`src/rtl/serial_subtractor.sv`:
```
`default_nettype none
// ============================================================================
// Module   : serial_subtractor
// Brief    : Bit-serial LSB-first subtractor (A - B - bin) with one borrow
//            flip-flop and valid/ready handshakes on both sides.
// Revision : 1.0 - initial release
// ============================================================================
module serial_subtractor #(
    parameter int WIDTH = 8
) (
    input  logic             clk,
    input  logic             rst_n,
    input  logic             in_valid,
    output logic             in_ready,
    input  logic [WIDTH-1:0] minuend,
    input  logic [WIDTH-1:0] subtrahend,
    input  logic             bin,
    output logic             out_valid,
    input  logic             out_ready,
    output logic [WIDTH-1:0] diff,
    output logic             bout,
    output logic             busy
);

    localparam int CNT_W = $clog2(WIDTH + 1);
    localparam logic [CNT_W-1:0] LAST_BIT = CNT_W'(WIDTH - 1);

    typedef enum logic [1:0] {
        IDLE  = 2'd0,
        SHIFT = 2'd1,
        DONE  = 2'd2
    } state_t;

    state_t           state;
    logic [WIDTH-1:0] a_sh;
    logic [WIDTH-1:0] b_sh;
    logic [WIDTH-1:0] res_sh;
    logic             borrow;
    logic [CNT_W-1:0] count;

    logic             bit_a;
    logic             bit_b;
    logic             d_bit;
    logic             borrow_next;
    logic [WIDTH-1:0] res_next;

    // Full-adder cell with borrow in place of carry.
    always_comb begin
        bit_a       = a_sh[0];
        bit_b       = b_sh[0];
        d_bit       = bit_a ^ bit_b ^ borrow;
        borrow_next = (~bit_a & bit_b) | (~(bit_a ^ bit_b) & borrow);
        res_next    = res_sh >> 1;
        res_next[WIDTH-1] = d_bit;
    end

    always_ff @(posedge clk or negedge rst_n) begin
        if (!rst_n) begin
            state     <= IDLE;
            a_sh      <= '0;
            b_sh      <= '0;
            res_sh    <= '0;
            borrow    <= 1'b0;
            count     <= '0;
            diff      <= '0;
            bout      <= 1'b0;
            in_ready  <= 1'b1;
            out_valid <= 1'b0;
            busy      <= 1'b0;
        end else begin
            case (state)
                IDLE: begin
                    if (in_valid) begin
                        a_sh     <= minuend;
                        b_sh     <= subtrahend;
                        borrow   <= bin;
                        res_sh   <= '0;
                        count    <= '0;
                        state    <= SHIFT;
                        in_ready <= 1'b0;
                        busy     <= 1'b1;
                    end
                end
                SHIFT: begin
                    a_sh   <= a_sh >> 1;
                    b_sh   <= b_sh >> 1;
                    res_sh <= res_next;
                    borrow <= borrow_next;
                    count  <= count + CNT_W'(1);
                    // Outputs are loaded once so they hold steady through DONE and beyond.
                    if (count == LAST_BIT) begin
                        state     <= DONE;
                        diff      <= res_next;
                        bout      <= borrow_next;
                        busy      <= 1'b0;
                        out_valid <= 1'b1;
                    end
                end
                DONE: begin
                    if (out_ready) begin
                        state     <= IDLE;
                        out_valid <= 1'b0;
                        in_ready  <= 1'b1;
                    end
                end
                default: begin
                    state     <= IDLE;
                    in_ready  <= 1'b1;
                    out_valid <= 1'b0;
                    busy      <= 1'b0;
                end
            endcase
        end
    end

endmodule
`default_nettype wire

```
`config.mk`:
```
export PLATFORM = ihp-sg13g2
export DESIGN_NAME = serial_subtractor
export DESIGN_NICKNAME = d
export VERILOG_FILES = /design/src/rtl/serial_subtractor.sv
export SDC_FILE = /design/constraint.sdc
export NUM_CORES = 1
export LEC_CHECK = 0
export ABC_AREA = 1
export BUFFER_PORTS_ARGS = -buffer_cell sg13g2_buf_2
export CAP_MARGIN = 20
export CORE_ASPECT_RATIO = 0.8
export CORE_MARGIN = 24
export CORE_UTILIZATION = 45
export CTS_CLUSTER_DIAMETER = 100
export DETAILED_ROUTE_END_ITERATION = 10
export PLACE_DENSITY = 0.79
export SYNTH_ARGS = -nofsm -noshare
export SYNTH_HDL_FRONTEND = slang
export SYNTH_SLANG_ARGS = --single-unit
```
`constraint.sdc`:
```
create_clock -name clk -period 0.9 [get_ports clk]
set_input_delay 0.27 -clock clk [delete_from_list [all_inputs] [get_ports clk]]
set_output_delay 0.27 -clock clk [all_outputs]
set_load 0.05 [all_outputs]
```
[Yosys cells after proc, flatten, opt, wreduce, memory -nomap -nowiden]
Index checks and enable logic that the tools add are counted.
Cells by class
  add/subtract/negate cells: 1
  equal/unequal tests: 6
  mux-type cells: 23
  bitwise operators: 10
  reduce and logical (&&, ||, !) cells: 8
Operators by type and width (number)
  $pmux W8 S2: 3
  $mux W8: 3
  $reduce_and A3 Y1: 4
  $pmux W1 S3: 3
  $pmux W4 S2: 1
  $mux W1: 7
  $mux W2: 3
  $ne A2 B2 Y1 const B: 3
  $pmux W2 S3: 1
  $not A1 Y1: 5
  $add A4 B1 Y4 const B: 1
  $eq A4 B3 Y1 const B: 1
  $mux W4: 1
  $reduce_and A2 Y1: 2
  $and A1 B1 Y1: 2
  $eq A2 B1 Y1 const B: 1
  $eq A2 B2 Y1 const B: 1
  $logic_not A2 Y1: 1
  $pmux W1 S2: 1
  $reduce_bool A2 Y1: 1
  $xor A1 B1 Y1: 2
  $or A1 B1 Y1: 1
Storage, ports and cells
  bits in registers: 43
  bits of input ports: 21
  output and inout port bits: 12
  logic and storage cells: 59

[Logic depth before layout (Yosys ltp)]
Gate-level depths: netlist of the first run.
  depth in word-level cells: 5
  mapped depth: 7
  mapped depth without buffers: 6

[Worst setup path before layout of the first run]
No wires, ideal clock.
  kind: register to register
  from: register state[1]
  to: register bout
  setup time: 120 ps
  arrival: 715 ps
  required time: 780 ps
  slack: 65 ps
  stages on the path, launching flop included: 8
  path buffers: 1
  period minus slack after synthesis: 835 ps
  path through: dfrbpq_1 inv_2 nand2_2 inv_4 nand3_1 buf_4 nand2_1 nand2_1
On the way
  word-level cells in the longest chain between the ends: 2
RTL lines
  from (decl): RTL line 34  | state_t state;
  from (signal assigned): RTL line 59  | state <= IDLE;
  from (signal assigned): RTL line 79  | state <= SHIFT;
  from (signal assigned): RTL line 92  | state <= DONE;
  $eq A2 B1 Y1: RTL line 71  | case (state)
  $reduce_and A2 Y1 (no line)
  to (signal assigned): RTL line 94  | bout <= borrow_next;
  to (decl): RTL line 21  | output logic bout,
Every way passes these cells.
A chain may end at the register's enable or synchronous reset.

[Worst setup path in the final report of the first run]
  from: register state[1]
  to: register a_sh[3]
On the way
  word-level cells in the longest chain between the ends: 3
  elaborated cells between the ends (all ways): 6
  classes of those cells: eq/ne: 2; mux: 1; reduce/logical: 3
RTL lines
  $eq A2 B1 Y1 or $logic_not A2 Y1 (tied branches): RTL line 71
  $reduce_bool A2 Y1 (no line) or $ne A2 B2 Y1 (tied branches)
  $reduce_and A2 Y1 (no line)
  to (signal assigned): RTL line 74  | a_sh <= minuend;
  to (signal assigned): RTL line 85  | a_sh <= a_sh >> 1;
  to (decl): RTL line 35  | logic [WIDTH-1:0] a_sh;
Parallel ways exist; a longest one is shown, timed or not.

==> results of run 1 <==
cells in the mapped netlist:
cell	number	area, µm²
nand2_1	60	435
dfrbpq_1	42	2060
o21ai_1	23	209
nor2_1	22	160
a21oi_1	21	191
inv_1	17	92.5
nand2b_1	16	145
buf_1	6	43.5
nand3_1	5	45.4
a21oi_2	1	14.5
buf_4	1	14.5
inv_2	1	7.26
inv_4	1	10.9
nand2_2	1	10.9
nor2_2	1	10.9
how the worst max path moves through the flow:
stage	start	endpoint	slack, ps	depth (start not counted)
6_report	state[1]$_DFFE_PN0P_	a_sh[3]$_DFFE_PN0P_	30	7
5_1_grt	state[1]$_DFFE_PN0P_	a_sh[3]$_DFFE_PN0P_	-40	7
4_1_cts	state[1]$_DFFE_PN0P_	a_sh[4]$_DFFE_PN0P_	8	7
3_5_place_dp	in_valid	a_sh[1]$_DFFE_PN0P_	-180	8
3_3_place_gp	in_valid	b_sh[2]$_DFFE_PN0P_	-6	7
2_1_floorplan	state[1]$_DFFE_PN0P_	bout$_DFFE_PN0P_	70	7
tightest hold or removal path, cell delays in order:
cell and delay [ps]:
buf_2 60, inv_1 30, o21ai_1 50
power groups by stage:
stage	registers [W]	logic, W	clock network, W
2_1_floorplan	0.00428	0.00122	0
3_3_place_gp	0.00401	0.00230	0
3_5_place_dp	0.00403	0.00239	0
4_1_cts	0.00400	0.00251	0.000845
5_1_grt	0.00407	0.00310	0.000930
6_report	0.00401	0.00280	0.000822
flip-flops by register name, indices dropped and copies added (netlist names):
register and count:
in_ready 1, out_valid 1, count 4, state 2, borrow 1, diff 8
b_sh 8, bout 1, busy 1, res_sh 7, a_sh 8
routing by layer:
layer | wire length [µm] | track usage
Metal5 | 0 | 0
Metal4 | 187 | 0.00202
Metal3 | 2570 | 0.0723
Metal2 | 3600 | 0.132
layout make-up:
cell class | instances | area (µm²) | area share
sequential | 42 | 2060 | 0.465
multi-input combinational | 150 | 1240 | 0.280
timing repair buffer | 73 | 849 | 0.192
clock buffer | 9 | 131 | 0.0295
inverter | 19 | 114 | 0.0258
clock inverter | 6 | 32.7 | 0.00737
cell families after synthesis:
family | after synthesis | synth area share
AND/OR/NAND/NOR | 105 | 0.234
AO/OA/AOI/OAI | 45 | 0.120
flip-flops | 42 | 0.597
buffers and inverters | 26 | 0.0489
stage by stage:
stage	setup TNS, ps	total power, W	area, µm²
2_1_floorplan	0	0.00550	3450
3_5_place_dp	-1130	0.00642	4050
6_report	0	0.00763	4430
4_1_cts	0	0.00735	4270
3_3_place_gp	-17.5	0.00631	4040
5_1_grt	-144	0.00810	4430
timing repair:
item / CTS / global route
setup endpoints to repair: 15 / 37
setup buffers: 3 / 6
hold buffers: 0 / 0
pin swaps: 0 / 6
gates resized for setup: 5 / 25
==> results.sh, run 1 <==
export IMPL_detail_route_antenna_nets=0
export IMPL_via_per_inst=5.41
export IMPL_die_w_um=146
export IMPL_status="finished clean"
export IMPL_clk_latency_ps=230
export IMPL_layout_commonest_cell="nand2_1"
export IMPL_grt_max_degree=9
export IMPL_fmax_ghz=1.16
export IMPL_n_antenna_cell=0
export IMPL_p_sw_frac=0.303
export IMPL_clock_sinks=42
export IMPL_layout_nets=316
export IMPL_required_ps=1010
export IMPL_cap_viol_max_count=0
export IMPL_min_to="a_sh[7]$_DFFE_PN0P_"
export IMPL_rr_endpoint="a_sh[3]$_DFFE_PN0P_"
export IMPL_tapCellCount=0
export IMPL_finalHoldViolCount=0
export IMPL_cts_tree="done"
export IMPL_fp_dieH_um=126
export IMPL_cp_start_kind="register"
export IMPL_drv_slew=0
export IMPL_cpMaxStageDelayCell="dfrbpq_2"
export IMPL_whs_path_depth=3
export IMPL_clockBufferDepth=2
export IMPL_drc=0
export IMPL_final_min_period_over_clock_period=0.962
export IMPL_antenna_found_initial=0
export IMPL_combPwrFrac=0.367
export IMPL_initial_utilization=0.468
export IMPL_wl_per_cell_um=21.3
export IMPL_p_switching_w=0.00231
export IMPL_htreeDepth=3
export IMPL_fillerInstances=361
export IMPL_grt_pass1_vias=1639
export IMPL_p_int_w=0.00532
export IMPL_powerDensity_nw_per_um2=1720
export IMPL_drt_iter0_markers=101
export IMPL_drive_gt1_frac=0.264
export IMPL_firstDrtPassIters=4
export IMPL_rows=20
export IMPL_power_frac_clock=0.108
export IMPL_reg2reg_slack_ps=30
export IMPL_crit_buf_inv=3
export IMPL_ys_seq_area_frac=0.597
export IMPL_place_gp_congestion=0.494
export IMPL_min_delay_start="minuend[7]"
export IMPL_final_core_util=0.601
export IMPL_worst_pin_slew_ps=118
export IMPL_path_clk_slew_ps=50
export IMPL_crit_chain="inv_2, nand2_2, buf_4, buf_4, nand2b_1, o21ai_1, a21oi_1"
export IMPL_dr_total_vias=1619
export IMPL_fin_cells=299
export IMPL_ys_warn_count=1
export IMPL_p_seq_frac=0.526
export IMPL_hold_class="input pin to register"
export IMPL_grt_pass1_wl_mm=9.88
export IMPL_pre_cts_ws_ps=-176
export IMPL_slew_headroom=0.953
export IMPL_grt_util_all_layers=0.0496
export IMPL_overflow=0
export IMPL_cp_end_kind="register"
export IMPL_dieArea_um2=18400
export IMPL_min_period_ps=866
export IMPL_wl_mm=6.36
export IMPL_setup_viol=0
export IMPL_synthCells=218
export IMPL_critical_path_max_stage_delay_ps=200
export IMPL_synthDistinctLibCells=15
export IMPL_drv_fanout=0
export IMPL_cts_made_buffers=9
export IMPL_area_delta_synth_final_pct=28.5
export IMPL_r2r_start="state[1]$_DFFE_PN0P_"
export IMPL_mostFrequentLayoutCells="nand2_1, dfrbpq_1, buf_2, o21ai_1, inv_1"
export IMPL_peakVddDrop_mv=19.2
export IMPL_rsz0062_at_grt="yes"
export IMPL_path_delay_family="buffers and inverters"
export IMPL_synthesis_area_um2=3450
export IMPL_hold_ws_ps=206
export IMPL_io_pins=33
export IMPL_portBuffers=32
export IMPL_place_inst=275
export IMPL_synth_fp_nets=239
export IMPL_leakagePower_nw=219
export IMPL_ys_seq_elements=42
export IMPL_fp_coreArea_um2=7370
export IMPL_finClkSkew_ps=3.76
export IMPL_arrival_ps=980
export IMPL_reg2reg_depth=7
export IMPL_critPathKind="register to register"
export IMPL_setup_ws_ps=34.3
export IMPL_syn_avg_cell_area_um2=15.8
export IMPL_cts_root_buffer="buf_4"
export IMPL_crit_fanout=8
export IMPL_hpwl_mm=4.68
export IMPL_cp_common_cell="buf_4"
Note: power is estimated with default switching activity, not from simulation.
==> run 2: changes to the inputs <==
--- a/config.mk
+++ b/config.mk
@@ -10,10 +10,12 @@
 export CAP_MARGIN = 20
 export CORE_ASPECT_RATIO = 0.8
 export CORE_MARGIN = 24
-export CORE_UTILIZATION = 45
+export CORE_UTILIZATION = 50
 export CTS_CLUSTER_DIAMETER = 100
+export CTS_CLUSTER_SIZE = 6
 export DETAILED_ROUTE_END_ITERATION = 10
-export PLACE_DENSITY = 0.79
+export HOLD_SLACK_MARGIN = 0.12
+export PLACE_DENSITY = 0.85
 export SYNTH_ARGS = -nofsm -noshare
 export SYNTH_HDL_FRONTEND = slang
 export SYNTH_SLANG_ARGS = --single-unit
==> run 2 against run 1 <==
Effect of this change:
- the run now ends with setup timing unresolved
- final area fell by 1.5%
- hold slack better by 27 ps
- critical path depth is 1 lower
- sequential power about the same
- combinational power is essentially flat
- core utilization increased by 9.1 points
- clock skew hardly changed
- final cell count fell by 0.33%
- via count up 1.4%
- critical path type unchanged
- highest routed layer unchanged
==> results.sh, run 2 (same netlist as run 1, synthesis figures left out) <==
export IMPL_status="complete, but fails checks"
export IMPL_violations="setup timing"
export IMPL_dieArea_um2=17200
export IMPL_cap_viol_max_count=0
export IMPL_crit_chain="inv_2, nand2_2, buf_8, buf_1, o21ai_1, a21oi_1"
export IMPL_die_w_um=141
export IMPL_grt_util_all_layers=0.0501
export IMPL_rr_endpoint="a_sh[6]$_DFFE_PN0P_"
export IMPL_grt_pass1_wl_mm=9.58
export IMPL_cts_tree="done"
export IMPL_place_inst=277
export IMPL_final_core_util=0.692
export IMPL_clockBufferDepth=2
export IMPL_worst_pin_slew_ps=190
export IMPL_clock_sinks=42
export IMPL_cp_start_kind="register"
export IMPL_r2r_start="state[1]$_DFFE_PN0P_"
export IMPL_tns_ps=-12.1
export IMPL_setup_viol=1
export IMPL_slew_headroom=0.924
export IMPL_reg2reg_depth=6
export IMPL_wl_metal4_um=122
export IMPL_detail_route_antenna_nets=0
export IMPL_fp_coreArea_um2=6300
export IMPL_fmax_ghz=1.10
export IMPL_overflow=0
export IMPL_cp_end_kind="register"
export IMPL_drv_fanout=0
export IMPL_drv_slew=0
export IMPL_finalHoldViolCount=0
export IMPL_drive_gt1_frac=0.272
export IMPL_hold_class="input pin to register"
export IMPL_hpwl_mm=4.70
export IMPL_setup_ws_ps=-12.1
export IMPL_required_ps=1000
export IMPL_io_pins=33
export IMPL_wl_per_cell_um=21.3
export IMPL_critPathKind="register to register"
export IMPL_rows=18
export IMPL_cts_root_buffer="buf_4"
export IMPL_drt_iter0_markers=83
export IMPL_fp_dieH_um=122
export IMPL_finClkSkew_ps=4.01
export IMPL_firstDrtPassIters=4
export IMPL_drc=0
export IMPL_wl_metal2_mm=3.63
export IMPL_peakVddDrop_mv=22.7
export IMPL_grt_max_degree=9
export IMPL_portBuffers=32
export IMPL_top_regs="a_sh (8), b_sh (8), diff (8)"
export IMPL_area_delta_synth_final_pct=26.6
export IMPL_leakagePower_nw=155
export IMPL_place_gp_congestion=0.507
export IMPL_layout_commonest_cell="nand2_1"
export IMPL_fin_cells=298
export IMPL_clk_latency_ps=220
export IMPL_final_min_period_over_clock_period=1.01
export IMPL_layout_nets=315
export IMPL_crit_fanout=7
export IMPL_powerDensity_nw_per_um2=1740
export IMPL_whs_path_depth=3
export IMPL_via_per_inst=5.51
export IMPL_path_clk_slew_ps=40
export IMPL_min_period_ps=912
export IMPL_min_delay_start="subtrahend[7]"
export IMPL_cpMaxStageDelayCell="dfrbpq_1"
export IMPL_htreeDepth=3
export IMPL_dr_wl_metal3_mm=2.60
export IMPL_grt_pass1_vias=1640
export IMPL_rsz0062_at_grt="yes"
export IMPL_tapCellCount=0
export IMPL_cts_made_buffers=9
export IMPL_mostFrequentLayoutCells="nand2_1, buf_2, dfrbpq_1, o21ai_1"
export IMPL_n_antenna_cell=0
export IMPL_initial_utilization=0.547
export IMPL_reg2reg_slack_ps=-10
export IMPL_antenna_found_initial=0
export IMPL_min_to="b_sh[7]$_DFFE_PN0P_"
export IMPL_wl_mm=6.35
export IMPL_arrival_ps=1010
export IMPL_critical_path_max_stage_delay_ps=200
export IMPL_dr_total_vias=1642
-- run 2: per-stage QoR --
stage | power [W] | hold WS [ps] | setup WS (ps) | area (µm²)
finish | 0.00758 | 233 | -12.1 | 4360
CTS | 0.00725 | 226 | 1.28 | 4210
global route | 0.00801 | 222 | -43.0 | 4360
global placement | 0.00634 | 275 | -25.7 | 4040
floorplan | 0.00550 | 265 | 65.4 | 3450
detailed placement | 0.00645 | 275 | -42.8 | 4040
-- run 2: worst max path at each step --
stage	startpoint	end	slack, ps	cells past startpoint
final	state[1]$_DFFE_PN0P_	a_sh[6]$_DFFE_PN0P_	-10	6
after floorplan	state[1]$_DFFE_PN0P_	bout$_DFFE_PN0P_	70	7
after detailed placement	in_valid	a_sh[1]$_DFFE_PN0P_	-40	7
after CTS	state[1]$_DFFE_PN0P_	b_sh[5]$_DFFE_PN0P_	1	7
after global routing	state[1]$_DFFE_PN0P_	a_sh[6]$_DFFE_PN0P_	-40	7
after global placement	in_valid	b_sh[6]$_DFFE_PN0P_	-30	7
-- run 2: layout make-up --
class	instances	area (µm²)
Sequential cell	42	2060
Fill cell	279	1940
Multi-Input combinational cell	150	1240
Timing Repair Buffer	72	787
Clock buffer	9	131
Inverter	19	114
Clock inverter	6	32.7
-- run 2: critical path: cells and delay by family (launching register included) --
| kind | cells | cell delay (ps) |
|---|---|---|
| buffers and inverters | 3 | 250 |
| AOI/OAI and AO/OA | 2 | 220 |
| DFF | 1 | 200 |
| and+or+nand+nor | 1 | 120 |
-- run 2: routing by layer --
| metal | global-route usage | part of all wire |
|---|---|---|
| Metal5 | 0 | 0 |
| Metal4 | 0.000557 | 0.019 |
| Metal3 | 0.0780 | 0.41 |
| Metal2 | 0.129 | 0.57 |
-- run 2: timing repair --
action                                  CTS  global route
resized for setup                         3            25
hold buffers                              0             0
pin swaps                                 0            10
endpoints found under the setup margin    9            25
setup buffers                             0             6
-- run 2: where the power goes --
part	switching, W	internal [W]
registers	0.000302	0.00370
clock network	0.000399	0.000387
logic	0.00160	0.00119
total	0.00230	0.00528
==> run 3: changes to the inputs <==
==> constraint.sdc (replaced) <==
create_clock -name clk -period 0.9 [get_ports clk]
set_input_delay 0.18 -clock clk [delete_from_list [all_inputs] [get_ports clk]]
set_output_delay 0.18 -clock clk [all_outputs]
set_load 0.05 [all_outputs]
==> run 3 against run 2 <==
Effect of this change:
- the run now ends clean
- routed wire length fell by 2.2%
- sequential share of layout area rose by 0.68 points
- critical path type unchanged
- critical endpoint is now b_sh[0]$_DFFE_PN0P_
- first-iteration DRC count rose by 13%
- sequential cell count did not move
- final cell count did not move
- largest cell class unchanged
- global-route usage rose by 0.15 points
- critical path depth rose by 1
==> results.sh, run 3 (same netlist as run 1, synthesis figures left out) <==
export IMPL_clk_latency_ps=220
export IMPL_finClkSkew_ps=5.31
export IMPL_portBuffers=32
export IMPL_hpwl_mm=4.67
export IMPL_clockBufferDepth=2
export IMPL_busiest_layer="Metal2"
export IMPL_final_core_util=0.682
export IMPL_rows=18
export IMPL_drt_iter0_markers=94
export IMPL_die_w_um=141
export IMPL_total_power_w=0.00743
export IMPL_overflow=0
export IMPL_peakVddDrop_mv=18.3
export IMPL_tapCellCount=0
export IMPL_fmax_ghz=1.13
export IMPL_metal3_usage=0.0796
export IMPL_leakagePower_nw=151
export IMPL_drv_fanout=0
export IMPL_hold_class="input pin to register"
export IMPL_area_delta_synth_final_pct=24.8
export IMPL_dieArea_um2=17200
export IMPL_firstDrtPassIters=4
export IMPL_p_switching_w=0.00226
export IMPL_critPathKind="register to register"
export IMPL_initial_utilization=0.547
export IMPL_via_per_inst=5.48
export IMPL_io_pins=33
export IMPL_mostFrequentLayoutCells="nand2_1, buf_2, dfrbpq_1, o21ai_1, inv_1"
export IMPL_fp_coreArea_um2=6300
export IMPL_metal4_usage=0
export IMPL_wl_mm=6.21
export IMPL_path_clk_slew_ps=40
export IMPL_clock_sinks=42
export IMPL_wl_metal2_mm=3.37
export IMPL_n_antenna_cell=0
export IMPL_cts_made_buffers=9
export IMPL_grt_max_degree=9
export IMPL_cts_root_buffer="buf_4"
export IMPL_hold_ws_ps=135
export IMPL_place_gp_congestion=0.508
export IMPL_dr_total_vias=1633
export IMPL_finalHoldViolCount=0
export IMPL_crit_fanout=8
export IMPL_antenna_found_initial=0
export IMPL_grt_pass1_wl_mm=9.73
export IMPL_setup_viol=0
export IMPL_rsz0062_at_grt="yes"
export IMPL_min_period_ps=886
export IMPL_grt_util_all_layers=0.0517
export IMPL_cap_viol_max_count=0
export IMPL_required_ps=1000
export IMPL_worst_pin_slew_ps=121
export IMPL_final_min_period_over_clock_period=0.984
export IMPL_drv_slew=0
export IMPL_layout_commonest_cell="nand2_1"
export IMPL_detail_route_antenna_nets=0
export IMPL_cp_start_kind="register"
export IMPL_cp_end_kind="register"
export IMPL_status="finished clean"
export IMPL_drive_gt1_frac=0.245
export IMPL_power_frac_clock=0.106
export IMPL_wl_per_cell_um=20.8
export IMPL_wl_metal4_um=175
export IMPL_p_sw_frac=0.304
export IMPL_top_regs="a_sh (8), b_sh (8), diff (8)"
export IMPL_htreeDepth=3
export IMPL_arrival_ps=980
export IMPL_p_int_w=0.00517
export IMPL_combPwrFrac=0.356
export IMPL_drc=0
export IMPL_fp_dieH_um=122
export IMPL_grt_use_metal2=0.134
export IMPL_layout_nets=315
export IMPL_holdBufCountCts=0
export IMPL_powerDensity_nw_per_um2=1730
export IMPL_p_seq_frac=0.538
export IMPL_dr_wl_metal3_mm=2.67
export IMPL_grt_pass1_vias=1604
export IMPL_cts_tree="done"
export IMPL_slew_headroom=0.952
run 3: per-layer routing:
| metal | vias up | share of wire |
|---|---|---|
| Metal1 | 880 | - |
| Metal4 | 0 | 0.028 |
| Metal2 | 714 | 0.54 |
| Metal3 | 39 | 0.43 |
| Metal5 | - | 0 |
run 3: cell type report:
type                    instances  area (µm²)
clock buffers                   9         131
clock inverters                 6        32.7
fillers                       305        2000
inverters                      19         116
multi-input cells             150        1240
flip-flops and latches         42        2060
repair buffers                 72         728
run 3: final timing paths:
| path | start | to | slack [ps] | cells after the start |
|---|---|---|---|---|
| min in group asynchronous | rst_n | a_sh[3]$_DFFE_PN0P_ | 160 | 1 |
| worst min-delay path | subtrahend[7] | b_sh[7]$_DFFE_PN0P_ | 140 | 3 |
| max in group asynchronous | rst_n | b_sh[1]$_DFFE_PN0P_ | 480 | 3 |
| worst min register to register | res_sh[2]$_DFFE_PN0P_ | diff[1]$_DFFE_PN0P_ | 290 | 2 |
| worst max register to register | state[1]$_DFFE_PN0P_ | b_sh[0]$_DFFE_PN0P_ | 10 | 7 |
| worst max-delay path | state[1]$_DFFE_PN0P_ | b_sh[0]$_DFFE_PN0P_ | 10 | 7 |
run 3: timing repair:
action	in CTS	in global routing
gates resized for setup	1	17
setup buffers	0	9
hold endpoints to repair	0	0
pin swaps	0	2
endpoints found under the setup margin	2	35
run 3: power groups by stage:
stage | Sequential, W | Clock, W | Combinational, W
4_1_cts | 0.00399 | 0.000808 | 0.00239
2_1_floorplan | 0.00428 | 0 | 0.00122
3_3_place_gp | 0.00400 | 0 | 0.00230
5_1_grt | 0.00407 | 0.000883 | 0.00292
3_5_place_dp | 0.00402 | 0 | 0.00237
6_report | 0.00400 | 0.000787 | 0.00264
run 3: metrics by stage:
step | std cells | TNS, ps | area, µm² | setup WS [ps]
after floorplan | 218 | 0 | 3450 | 65.4
after CTS | 289 | 0 | 4170 | 6.98
after global routing | 298 | -241 | 4300 | -49.6
after global placement | 274 | 0 | 4000 | 22.3
final | 298 | 0 | 4300 | 14.3
after detailed placement | 274 | -20.6 | 4000 | -7.54
run 3: worst max-delay path, cell delays in order, from the launching register on:
cell      delay [ps]
dfrbpq_2         200
inv_4             40
nand2_2          100
buf_8            120
buf_4             90
nand2b_1          50
o21ai_1           70
a21oi_1           90
